### src/rtl/kbd_event_queue.sv
// Keyboard event queue: buffers {scan,ascii} press events from ps2_decoder, exposes
// DATA/STATUS registers on the CPU bus and raises an acknowledged interrupt while events wait.
module kbd_event_queue #(
  parameter int          DEPTH      = 8,
  parameter logic [63:0] BASE_ADDR  = 64'h2004,
  parameter logic [3:0]  IRQ_VEC    = 4'd1,
  parameter bit          ASCII_ONLY = 1'b1
) (
  input  logic        clk,
  input  logic        reset_n,
  input  logic [7:0]  scan_code,
  input  logic [7:0]  ascii_code,
  input  logic        key_pressed,
  input  logic [63:0] bus_address,
  input  logic        bus_read_enable,
  input  logic        bus_write_enable,
  input  logic [63:0] bus_write_data,
  output logic [63:0] bus_read_data,
  output logic [3:0]  interrupt_vector,
  input  logic        interrupt_ack,
  output logic        overflow
);

  localparam int AW = $clog2(DEPTH);
  localparam int CW = AW + 1;

  typedef enum logic [1:0] {
    IRQ_IDLE     = 2'd0,
    IRQ_PENDING  = 2'd1,
    IRQ_SERVICED = 2'd2
  } irq_state_t;

  // Debug-visible FSM state for checkers bound to this block.
  irq_state_t irq_state;
  irq_state_t irq_next;

  logic          kp_q, rd_q, wr_q;
  logic          push_req;
  logic [15:0]   push_data;
  logic [15:0]   mem [DEPTH];
  logic [AW-1:0] wr_ptr, rd_ptr;
  logic [CW-1:0] count;
  logic [7:0]    count8;
  logic          empty, full;
  logic          rd_pulse, wr_pulse, data_hit, stat_hit;
  logic          do_pop, do_push, ovf_set, ovf_clr, accept;
  logic          unused_wdata;

  // Bus strobes are levels from the slow CPU clock: only the first cycle of each
  // read/write acts; interrupt_ack is consumed only in PENDING.
  assign rd_pulse = bus_read_enable & ~rd_q;
  assign wr_pulse = bus_write_enable & ~wr_q;
  assign data_hit = (bus_address == BASE_ADDR);
  assign stat_hit = (bus_address == BASE_ADDR + 64'd8);

  assign empty   = (count == '0);
  assign full    = (count == CW'(DEPTH));
  assign count8  = 8'(count);
  assign accept  = !(ASCII_ONLY && (ascii_code == 8'd0));
  assign do_pop  = rd_pulse & data_hit & ~empty;
  assign do_push = push_req & (~full | do_pop);
  assign ovf_set = push_req & full & ~do_pop;
  assign ovf_clr = wr_pulse & stat_hit & bus_write_data[1];

  assign unused_wdata = ^{bus_write_data[63:2], bus_write_data[0]};

  always_ff @(posedge clk or negedge reset_n) begin
    if (!reset_n) begin
      kp_q      <= 1'b0;
      rd_q      <= 1'b0;
      wr_q      <= 1'b0;
      push_req  <= 1'b0;
      push_data <= 16'd0;
    end else begin
      kp_q      <= key_pressed;
      rd_q      <= bus_read_enable;
      wr_q      <= bus_write_enable;
      push_req  <= key_pressed & ~kp_q & accept;
      push_data <= {scan_code, ascii_code};
    end
  end

  always_ff @(posedge clk) begin
    if (do_push) mem[wr_ptr] <= push_data;
  end

  always_ff @(posedge clk or negedge reset_n) begin
    if (!reset_n) begin
      wr_ptr   <= '0;
      rd_ptr   <= '0;
      count    <= '0;
      overflow <= 1'b0;
    end else begin
      if (do_push) wr_ptr <= wr_ptr + 1'b1;
      if (do_pop)  rd_ptr <= rd_ptr + 1'b1;
      case ({do_push, do_pop})
        2'b10:   count <= count + 1'b1;
        2'b01:   count <= count - 1'b1;
        default: count <= count;
      endcase
      // A drop in the same cycle as a clear leaves the flag set.
      if (ovf_set)      overflow <= 1'b1;
      else if (ovf_clr) overflow <= 1'b0;
    end
  end

  always_ff @(posedge clk or negedge reset_n) begin
    if (!reset_n) begin
      bus_read_data <= 64'd0;
    end else if (rd_pulse && data_hit) begin
      bus_read_data <= empty ? 64'd0 : {32'd0, 1'b1, 15'd0, mem[rd_ptr]};
    end else if (rd_pulse && stat_hit) begin
      bus_read_data <= {48'd0, count8, 6'd0, overflow, ~empty};
    end
  end

  always_ff @(posedge clk or negedge reset_n) begin
    if (!reset_n) irq_state <= IRQ_IDLE;
    else          irq_state <= irq_next;
  end

  always_comb begin
    irq_next = irq_state;
    case (irq_state)
      IRQ_IDLE:     if (!empty) irq_next = IRQ_PENDING;
      IRQ_PENDING:  if (empty) irq_next = IRQ_IDLE;
                    else if (interrupt_ack) irq_next = IRQ_SERVICED;
      IRQ_SERVICED: if (empty) irq_next = IRQ_IDLE;
      default:      irq_next = IRQ_IDLE;
    endcase
  end

  always_comb begin
    interrupt_vector = 4'd0;
    if (irq_state == IRQ_PENDING) interrupt_vector = IRQ_VEC;
  end

endmodule

### config.mk
export PLATFORM = ihp-sg13g2
export DESIGN_NAME = kbd_event_queue
export DESIGN_NICKNAME = d
export VERILOG_FILES = /design/src/rtl/kbd_event_queue.sv
export SDC_FILE = /design/constraint.sdc
export NUM_CORES = 1
export LEC_CHECK = 0
export ABC_AREA = 1
export BUFFER_PORTS_ARGS = -buffer_cell sg13g2_buf_1
export CAP_MARGIN = 25
export CORE_MARGIN = 20
export CORE_UTILIZATION = 55
export CTS_BUF_LIST = sg13g2_buf_2 sg13g2_buf_4 sg13g2_buf_8
export DETAILED_ROUTE_END_ITERATION = 12
export PLACE_DENSITY = 0.83
export REMOVE_ABC_BUFFERS = 1
export SLEW_MARGIN = 20
export SYNTH_ARGS = -nofsm -noshare
export SYNTH_HDL_FRONTEND = slang
export SYNTH_SLANG_ARGS = --single-unit
### constraint.sdc
create_clock -name clk -period 3.05 [get_ports clk]
set_clock_uncertainty 0.1 [all_clocks]
set_input_delay 0.1525 -clock clk [delete_from_list [all_inputs] [get_ports clk]]
set_output_delay 0.1525 -clock clk [all_outputs]
set_load 0.01 [all_outputs]
Yosys cells after proc, flatten, opt, wreduce, memory -nomap -nowiden --
Memories as Yosys holds them, arrays and structs flattened. Cells that the tools add are included.
Operators by class: add/sub/neg operators 4, muxes and demuxes 14, equal/unequal tests 10, bitwise operators 18, reductions and logical operators 10
Operators by type and width (number):
- equality test 64 x 14 -> 1 bit, second input constant | 2
- two-way mux 64 bit | 2
- two-way mux 32 bit | 1
- bitwise AND 1 bit | 11
- zero test 8 bit | 1
- two-way mux 2 bit | 4
- one-hot mux 4 bit (2 select lines) | 1
- adder 3 x 1 -> 3 bit, second input constant | 2
- NOT 1 bit | 6
- one-hot mux 2 bit (3 select lines) | 1
- nonzero test 2 bit | 3
- two-way mux 1 bit | 5
- adder 4 x 1 -> 4 bit, second input constant | 1
- equality test 2 x 1 -> 1 bit, second input constant | 2
- equality test 2 bit, second input constant | 2
- equality test 4 bit, second input constant | 1
- zero test 4 bit | 1
- inequality test 2 bit, second input constant | 2
- subtractor 4 x 1 -> 4 bit, second input constant | 1
- inequality test 3 bit, second input constant | 1
- AND reduction 3 bit | 1
- logical AND 1 bit | 2
- zero test 2 bit | 1
- zero test 1 bit | 1
- bitwise OR 1 bit | 1
Storage, ports and cells: memories 1, register bits after elaboration 97, memory bits (writable) 128, output and inout bits 69
Memory list:
- mem | depth 8, bits a word 16, read ports 1, clocked after memory_dff 0, wr ports 1, line 40 | logic [15:0] mem [DEPTH];

Depth between registers and ports, before layout --
Gate-level depths: netlist (run 1).
depth after elaboration 8, gate-level depth with buffers 15, depth with buffers taken out 14

Worst setup path after synthesis (run 1) --
No wires, ideal clock.
path kind input -> register, start point input bus_address[6], end point memory mem[3][5], arrival time 1221 ps, setup time 127 ps, buffers on the path 1, stages on the path 13, slack 1602 ps, cell sequence inv_1 nand2_2 nor2_2 nor2b_1 nand2_1 nor2_2 nand2_2 nand3_1 nand2_2 nor3_2 buf_8 nand2_1 o21ai_1
Between the ends: longest elaborated chain between the ends 7
Ends and longest elaborated chain:
- start: declaration | line 14 | input logic [63:0] bus_address,
- equality test 64 x 14 -> 1 bit | line 53 | assign data_hit = (bus_address == BASE_ADDR);
- bitwise AND 1 bit (2 in series) | line 60 | assign do_pop = rd_pulse & data_hit & ~empty;
- bitwise OR 1 bit | line 61 | assign do_push = push_req & (~full | do_pop);
- bitwise AND 1 bit | line 61
- two-way mux 1 bit | line 84 | if (do_push) mem[wr_ptr] <= push_data;
- two-way mux 1 bit (not written as such) | line 84
- end: declaration | line 40
No other way between the ends.

Worst setup path in the final report (run 1) --
start point input bus_read_enable, end point memory mem[4][10]
Between the ends: longest elaborated chain between the ends 7
Ends and longest elaborated chain:
- start: declaration | line 15 | input logic bus_read_enable,
- bitwise AND 1 bit | line 51 | assign rd_pulse = bus_read_enable & ~rd_q;
- bitwise AND 1 bit (2 in series) | line 60
- bitwise OR 1 bit | line 61
- bitwise AND 1 bit | line 61
- two-way mux 1 bit | line 84
- two-way mux 1 bit (not written as such) | line 84
No other way between the ends.

==> results of run 1 <==
## critical path, cell delays in order
cell           delay, ps
dlygate4sd3_1        350
buf_1                 80
inv_1                 40
nor2_2                70
nand3_1               70
nor2b_1               80
nand2_1               80
nor2_2                90
nand2_2               80
nand3_1               70
nand2_2              150
inv_2                 70
nand4_1              440
buf_2                260
buf_1                160
o21ai_1              110
## state kept, by name, summed over array words and instances, names as in the netlist
register       flops
wr_q               1
kp_q               1
irq_state          2
count              4
mem              128
push_req           1
overflow           1
wr_ptr             3
rd_ptr             3
bus_read_data     17
rd_q               1
push_data         16
## layer usage
layer   up-vias  wire (um)  global-route usage, %
Metal1     3608          -                      -
Metal3      193      14400                   15.9
Metal2     3096      15000                   23.0
Metal5        -          0                      0
Metal4        0       1220                  0.295
## area by class of cell
class | count | area [um^2]
clock buffers | 49 | 1160
clock inverters | 14 | 76.2
fillers | 1289 | 8610
inverters | 71 | 392
multi-input cells | 560 | 5170
flip-flops and latches | 178 | 8720
tie cells | 178 | 1290
repair buffers | 193 | 1580
## power groups by stage
stage	registers [uW]	clock network [uW]	logic (uW)
CTS	4590	1880	992
detailed placement	4610	0	958
finish	4590	1860	1010
floorplan	4510	0	737
global route	4650	1980	1150
global placement	4580	0	909
## how the worst max path moves through the flow
| stage | start | to | cells after the start |
|---|---|---|---|
| floorplan | bus_address[6] | mem[4][0] | 12 |
| finish | bus_read_enable | mem[4][10] | 16 |
| global route | bus_read_enable | mem[1][4] | 16 |
| global placement | bus_address[37] | mem[4][10] | 14 |
| detailed placement | bus_address[7] | mem[4][11] | 15 |
| CTS | bus_read_enable | mem[4][11] | 16 |
## layout by cell type, fill, tap and decap left out, types with 2 or more instances in the layout
cell / netlist / final
a21o_1: 8 / 8
a21oi_1: 31 / 31
a21oi_2: 6 / 6
a221oi_1: 22 / 22
a22oi_1: 17 / 17
and2_1: 2 / 2
buf_1: 71 / 172
buf_8: 3 / 49
dfrbpq_1: 178 / 178
dlygate4sd3_1: 0 / 20
inv_1: 68 / 82
inv_2: 3 / 3
mux2_1: 16 / 16
nand2_1: 159 / 159
nand2_2: 5 / 5
nand2b_1: 18 / 18
nand3_1: 18 / 18
nand4_1: 7 / 7
nor2_1: 51 / 51
nor2_2: 8 / 8
nor2b_1: 13 / 13
nor3_1: 9 / 9
nor4_1: 7 / 7
o21ai_1: 150 / 150
tiehi: 1 / 128
tielo: 1 / 50
xnor2_1: 6 / 6
xor2_1: 2 / 2
## cell families after synthesis
| group | Yosys count | synth area share [%] |
|---|---|---|
| AOI/OAI and AO/OA | 234 | 15.3 |
| xor gates and xnor gates | 8 | 0.761 |
| buffers and inverters | 177 | 8.92 |
| DFF | 178 | 57.1 |
| muxes | 16 | 1.90 |
| other | 2 | 0.0951 |
| and+or+nand+nor | 302 | 15.9 |
## what timing repair did
action	CTS	global route
setup buffers	0	0
hold endpoints to repair	22	0
hold buffers	20	0
## through the flow
| step | area (um^2) | hold WS, ps | total power [uW] |
|---|---|---|---|
| 2_1_floorplan | 15600 | 84.7 | 5250 |
| 3_3_place_gp | 16800 | 137 | 5490 |
| 3_5_place_dp | 16800 | 136 | 5570 |
| 4_1_cts | 18400 | 22.6 | 7460 |
| 5_1_grt | 18400 | 20.5 | 7780 |
| 6_report | 18400 | 33.1 | 7460 |
==> metrics, run 1 <==
clk slew on worst S/H paths=30 ps; I/O Buffers=105; Skew-Pair Late Insertion Delay=310 ps; ANT nets after route=0; DPL Wire Length=22.9 mm; Internal=5940 uW; # setup viols final=0; initial antenna violation count=0; first-pass GRT wire length=47.1 mm; vias in the first global route=7,026; max-fanout violation count=1; Top Ports=219; WL final=30.6 mm; ys flop type=dfrbpq_1; Leak=0.643 uW; critical path arrival=2350 ps; die area=42,700 um^2; Clock Path Buffers=3; Min-Delay Path Class=primary input to asynchronous set/reset pin; Comb pwr share=13.5%; largest net degree at the start of global routing=17; R2R Path End=mem[4][10]; R2R Setup Slk=890 ps; post-layout util=68.1%; Synth Area per Inst=16.6 um^2; r2r startpoint=rd_q; gr usage total=9.60%; # DRC=0; Slew headroom=78.9%; Seq/Total Area, Yosys=57.1%; crit path time final=2280 ps; max_cap viols=0; status=complete, but fails checks; 1st-iter DRT viols=316; Initial Utilization=56.5%; post-synth top area cell=dfrbpq_1; Final Hold Violating Endpoints=0; Final Net Count=1,381; P_sw=1520 uW; Mapped Area=15,300 um^2; fin. max-slew vios=0; post-CTS sizing=0; fin crit share=74.8%; vias per cell=5.55; Vias=6,897; largest cells by area after synthesis=dfrbpq_1, o21ai_1, nand2_1, buf_1, inv_1; FF-to-FF path depth=13; RSZ-0062 raised after global routing=no; cell with the most instances after synthesis=dfrbpq_1; WL/cell=24.6 um; Synth top area share=57.1%; synthesized flop and latch total=178; worst setup margin=767 ps; global placement routability congestion=0.539; Pre-Repair DR Iteration Count=4; pwr dens=406 nW/um^2; Post-synth top cells=dfrbpq_1, nand2_1, o21ai_1; # Taps=0; power share of the sequential group=61.6%; Worst VDD drop=6.22 mV; yosys warns=1; Worst EP required=3120 ps; Cells after DPL=1,160; Distinct cells, synth=34; Least-Margin Pin Slew=529 ps; Switching Fraction=20.4%; core area=27,000 um^2; Synth-to-Final Area Change=20.5%; Diodes inserted=0; Startpoint Class=primary input; TritonCTS Buffers=49; Clock Sinks=178; violations in the final reports=fanout limit; pre-CTS setup slack=834 ps; FMAX=438 MHz; CTS tree=done; Worst Path Max Fanout=8; fin cells=1,243; gate count of the mapped netlist=917; gr ovfl total=0; num rows=43; setup TNS=0 ps; Crit. End Element=flip-flop; Crit Path Class=primary input to flip-flop; CTS root buf=buf_8; CTS H-tree lvls=5; share of cells above drive strength 1=5.95%; power share of the clock group=24.9%; die height=207 um; Die Wd=207 um
Note: power is estimated with default switching activity, not from simulation.
==> run 2, diff against run 1 <==
Settings changed: ABC_AREA 1 to 0, CORE_UTILIZATION 55 to 50, PLACE_DENSITY 0.83 to 0.79.
Clock period 3.05 ns to 2 ns, I/O delays scaled along.
==> run 2 against run 1 <==
The flow still finishes with violations (fanout limit). Synthesized area is 1.3% higher. Sequential share of layout area is 0.070 points lower. Critical path depth fell by 7. Synthesized cell count down 32%. Critical endpoint is now mem[0][0]. Highest routed layer is now Metal5.
==> metrics, run 2 <==
Synth-to-Final Area Change=19.1%; most common cell after layout, fill and taps aside=dfrbpq_1; vias in the first global route=5,829; CTS tree=done; global placement routability congestion=0.495; Top Ports=219; Compound-Gate Fraction of Synth Area=3.04%; ys flop type=dfrbpq_1; pwr dens=633 nW/um^2; die area=46,600 um^2; xor/xnor share of the synthesized area=0.751%; 1st-iter DRT viols=254; Die Wd=216 um; WL final=26.9 mm; RSZ-0062 raised after global routing=no; total placed instance area=16,800 um^2; final instance area=18,400 um^2; Startpoint Class=primary input; post-CTS setup buffers=0; vias per cell=5.54; largest cells by area after synthesis=dfrbpq_1, mux2_1, mux4_1, buf_1, nor4_2; crit path time final=1760 ps; max-fanout violation count=1; simple-gate portion of the synthesized area=7.61%; Worst Path Max Fanout=8; Min-Delay Path Class=primary input to flip-flop; yosys warns=1; Crit Path Class=primary input to flip-flop; fin crit share=88.2%; Post-CTS Hold Buffers=22; largest net degree at the start of global routing=17; core area=29,800 um^2; # setup viols final=0; Fill cells=1,393; ANT nets after route=0; fin. max-slew vios=0; Top Registers=mem: 128 flops, bus_read_data: 17 flops, push_data: 16 flops; Mapped Area=15,500 um^2; Pre-Repair DR Iteration Count=4; gr ovfl total=0; Post-synth top cells=dfrbpq_1, mux2_1, buf_1; initial antenna violation count=0; WL/cell=28.4 um; share of cells above drive strength 1=9.18%; TritonCTS Buffers=49; Crit. End Element=flip-flop; max_cap viols=0; DPL Wire Length=20.7 mm; post-synth top area cell=dfrbpq_1; CTS root buf=buf_8; CTS H-tree lvls=5; most frequent cells in the layout=dfrbpq_1, buf_1, mux2_1, tiehi; gate count of the mapped netlist=625; Synth Area per Inst=24.7 um^2; status=complete, but fails checks; Largest Register=mem; multiplexer share of the synthesized area=23.9%; post-CTS sizing=0; synthesized flop and latch total=178; # Taps=0; Initial Utilization=51.9%; max reg flops=128; Vias=5,248; Synth top area share=56.4%; gr usage total=7.69%; Skew-Pair Late Insertion Delay=310 ps; Power, Total=11,700 uW; first-pass GRT wire length=40.8 mm; # DRC=0; largest family of logic cells by synthesized area=multiplexers; Worst VDD drop=5.73 mV; violations in the final reports=fanout limit; num rows=45; Distinct cells, synth=33; I/O Buffers=105; Clock Sinks=178; Worst EP required=2080 ps; Least-Margin Pin Slew=384 ps; Leak=0.842 uW; Seq/Total Area, Yosys=56.4%; clk slew on worst S/H paths=30 ps; Final Hold Violating Endpoints=0; die height=216 um; FMAX=567 MHz; Diodes inserted=0; cell with the most instances after synthesis=dfrbpq_1; critical path arrival=1840 ps; Clock Path Buffers=3; Slew headroom=84.7%; Final Net Count=1,086
==> run 2: changes by cell type after synthesis, sizes merged, moves of 14 or more <==
cell,before,now
nand2b,18,4
nor2,59,25
nand3,18,3
inv,71,13
a22oi,17,2
mux2,16,136
nor4,7,29
o21ai,150,6
nand2,164,12
a21oi,37,21
a221oi,22,4
mux4,0,32
==> run 2: worst max-delay path, cell delays in order <==
cell     delay (ps)
buf_1            70
nor4_1          190
nand4_1         200
nor4_2          210
a21oi_2         130
buf_2           150
nor4_2          340
buf_1           250
mux2_1          200
==> run 2: final cells by class <==
| cell class | instances | area, um^2 | share of cell area, % |
|---|---|---|---|
| clock buffers | 49 | 1160 | 6.28 |
| clock inverters | 14 | 76.2 | 0.414 |
| inverters | 13 | 70.8 | 0.384 |
| multi-input cells | 328 | 5460 | 29.6 |
| flip-flops and latches | 178 | 8720 | 47.3 |
| tie cells | 178 | 1290 | 7.01 |
| repair buffers | 188 | 1640 | 8.92 |
==> run 2: cells by family (layout without fill, tap and decap cells) <==
kind of cell	after synthesis	after routing
buffers and inverters	117	264
AO/OA/AOI/OAI	44	44
flip-flops	178	178
multiplexers	168	168
XOR/XNOR	8	8
other	2	178
AND/OR/NAND/NOR	108	108
==> run 2: worst paths after layout <==
kind | startpoint | endpoint | slack, ps | depth (start not counted)
worst max-delay path | bus_address[8] | mem[0][0] | 240 | 9
worst min register to register | bus_read_data[0] | bus_read_data[0] | 180 | 2
worst max register to register | rd_q | mem[0][0] | 290 | 8
max in group asynchronous | reset_n | push_data[10] | 1000 | 4
min in group asynchronous | reset_n | push_data[4] | 320 | 2
worst min-delay path | bus_address[2] | overflow | 80 | 6
==> run 2: where the power goes <==
| part | switching (uW) | internal, uW |
|---|---|---|
| registers | 514 | 6650 |
| logic | 520 | 1130 |
| clock network | 1030 | 1810 |
| total | 2070 | 9590 |
==> run 2: stage by stage <==
| step | util (%) | hold slack (ps) | instances | setup WS [ps] | setup TNS [ps] |
|---|---|---|---|---|---|
| final | 61.8 | 83.7 | 948 | 236 | 0 |
| after global placement | 56.5 | 84.0 | 863 | 12.0 | 0 |
| after CTS | 61.8 | 68.7 | 948 | 282 | 0 |
| after detailed placement | 56.5 | 83.8 | 863 | -29.6 | -225 |
| after floorplan | - | 32.2 | 697 | -494 | -8020 |
| after global routing | 61.8 | 77.9 | 948 | 153 | 0 |
==> run 2: routing by layer <==
metal,share of wire [%],wire length [um],global-route usage (%)
Metal3,48,13000,12.9
Metal5,0.019,5,0
Metal2,50,13400,18.3
Metal4,2.0,532,0.0575
==> run 3, diff against run 2 <==
Settings changed: SETUP_SLACK_MARGIN set to 0.4.
==> run 3 against run 2 <==
The run still ends with fanout limit unresolved. Flip-flop and latch count unchanged. Critical endpoint is now mem[3][3]. Hold slack got worse by 11 ps. First-iteration DRC count is 6.3% higher. Largest cell class unchanged. Via count is 0.71% higher. Sequential share of layout area shrank 0.51 points. Fmax up 12%. Non-clock buffer count increased by 8.
==> metrics, run 3 (synthesized netlist as in run 2, its figures left out) <==
Final Hold Violating Endpoints=0; Reg area=8720 um^2; WL final=27.3 mm; Pre-Repair DR Iteration Count=4; initial antenna violation count=0; Multi-input gate area=5490 um^2; critical path arrival=1660 ps; Min-Delay Path Class=primary input to flip-flop; # setup viols final=0; Leak=0.836 uW; TritonCTS Buffers=49; CTS H-tree lvls=5; crit path time final=1570 ps; pwr dens=629 nW/um^2; final instance area=18,600 um^2; R2R Path End=mem[3][3]; Top Ports=219; RSZ-0062 raised after global routing=yes; Die Wd=216 um; vias in the first global route=5,811; global placement routability congestion=0.495; 1st-iter DRT viols=270; Crit. End Element=flip-flop; Synth-to-Final Area Change=20.4%; wire length on Metal3=13.0 mm; Clock Sinks=178; Vias=5,285; share of cells above drive strength 1=11.8%; setup TNS=0 ps; I/O Buffers=105; Power, Total=11,700 uW; Worst Path Max Fanout=8; Initial Utilization=51.9%; violations in the final reports=fanout limit; Largest Register=mem; WL/cell=28.5 um; CTS tree=done; Metal2 wire length=13.8 mm; Top Registers=mem: 128 flops, bus_read_data: 17 flops, push_data: 16 flops; die height=216 um; first-pass GRT wire length=40.9 mm; max-fanout violation count=1; Skew-Pair Late Insertion Delay=310 ps; top routing layer in use=Metal4; fin crit share=78.4%; DPL Wire Length=20.7 mm; core area=29,800 um^2; fin. max-slew vios=0; Hold Startpoint=bus_read_enable; Fill cells=1,381; max reg flops=128; gr ovfl total=0; # DRC=0; r2r startpoint=count[0]; Least-Margin Pin Slew=276 ps; DR WL Metal4=384 um; Diodes inserted=0; most frequent cells in the layout=dfrbpq_1, buf_1, mux2_1, tiehi, buf_8; WHS Endpoint=bus_read_data[10]; Worst VDD drop=5.73 mV; ANT nets after route=0; FF-to-FF path depth=9; # Taps=0; max_cap viols=0; Hold Path Cell Cnt=5; FMAX=637 MHz; Worst EP required=2090 ps; clk slew on worst S/H paths=30 ps; R2R Setup Slk=430 ps; total placed instance area=16,800 um^2; status=complete, but fails checks; Startpoint Class=flip-flop; gr usage total=7.70%; vias per cell=5.53; most common cell after layout, fill and taps aside=dfrbpq_1; Final Net Count=1,094; die area=46,600 um^2; post-layout util=62.5%; Crit Path Class=flip-flop to flip-flop; largest net degree at the start of global routing=17; num rows=45; Slew headroom=89.0%; CTS root buf=buf_8; Clock Path Buffers=3
==> run 3: changes by cell type in the layout (fill, tap and decap cells not counted), moves of 2 or more <==
cell,delta
buf_2,+14
nor4_1,-2
buf_4,+5
nor4_2,+2
buf_8,+3
buf_1,-14
==> run 3: power breakdown <==
part	total [uW]	internal, uW	switching [uW]
clock network	2850	1810	1040
logic	1680	1150	528
registers	7170	6650	519
==> run 3: final cells by class <==
class / count / area share, %
sequential: 178 / 46.8
multi-input combinational: 328 / 29.5
timing repair buffer: 196 / 9.73
tie: 178 / 6.94
clock buffer: 49 / 6.21
clock inverter: 14 / 0.409
inverter: 13 / 0.390
==> run 3: metal layers <==
metal   vias up  global-route usage [%]
Metal2     2387                    18.4
Metal3       60                    12.9
Metal1     2838                       -
Metal4        0                       0
Metal5        -                       0
==> run 3: repair_timing <==
| action | in CTS | in global routing |
|---|---|---|
| hold buffers | 22 | 0 |
| setup buffers | 3 | 5 |
| pin swaps | 3 | 5 |
| cloned | 0 | 0 |
| setup endpoints to repair | 70 | 144 |
| hold endpoints to repair | 27 | 0 |
| gates resized for setup | 11 | 18 |
==> run 3: worst max-delay path by stage <==
stage                     from  depth (start not counted)  slack, ps          to
2_1_floorplan  bus_address[34]                          6       -490   mem[2][0]
3_3_place_gp   bus_address[58]                          9         10  mem[0][13]
3_5_place_dp    bus_address[8]                          9        -30   mem[0][7]
4_1_cts               count[0]                          8        400   mem[3][6]
5_1_grt                   rd_q                         10        360   mem[3][9]
6_report              count[0]                          9        430   mem[3][3]
==> run 3: worst max-delay path: stages (launching register included) <==
cell and delay [ps]:
dfrbpq_1 250, nor3_2 190, nand2_1 100, a21oi_2 100, buf_4 150, buf_1 130, nor3_2 60, buf_8 90
buf_2 130, mux2_1 150
==> run 3: metrics by stage <==
stage / hold slack (ps) / setup WS (ps) / cells
4_1_cts: 20.4 / 405 / 951
3_3_place_gp: 84.0 / 12.0 / 863
5_1_grt: 70.6 / 362 / 956
2_1_floorplan: 32.2 / -494 / 697
6_report: 73.1 / 431 / 956
3_5_place_dp: 83.8 / -29.6 / 863
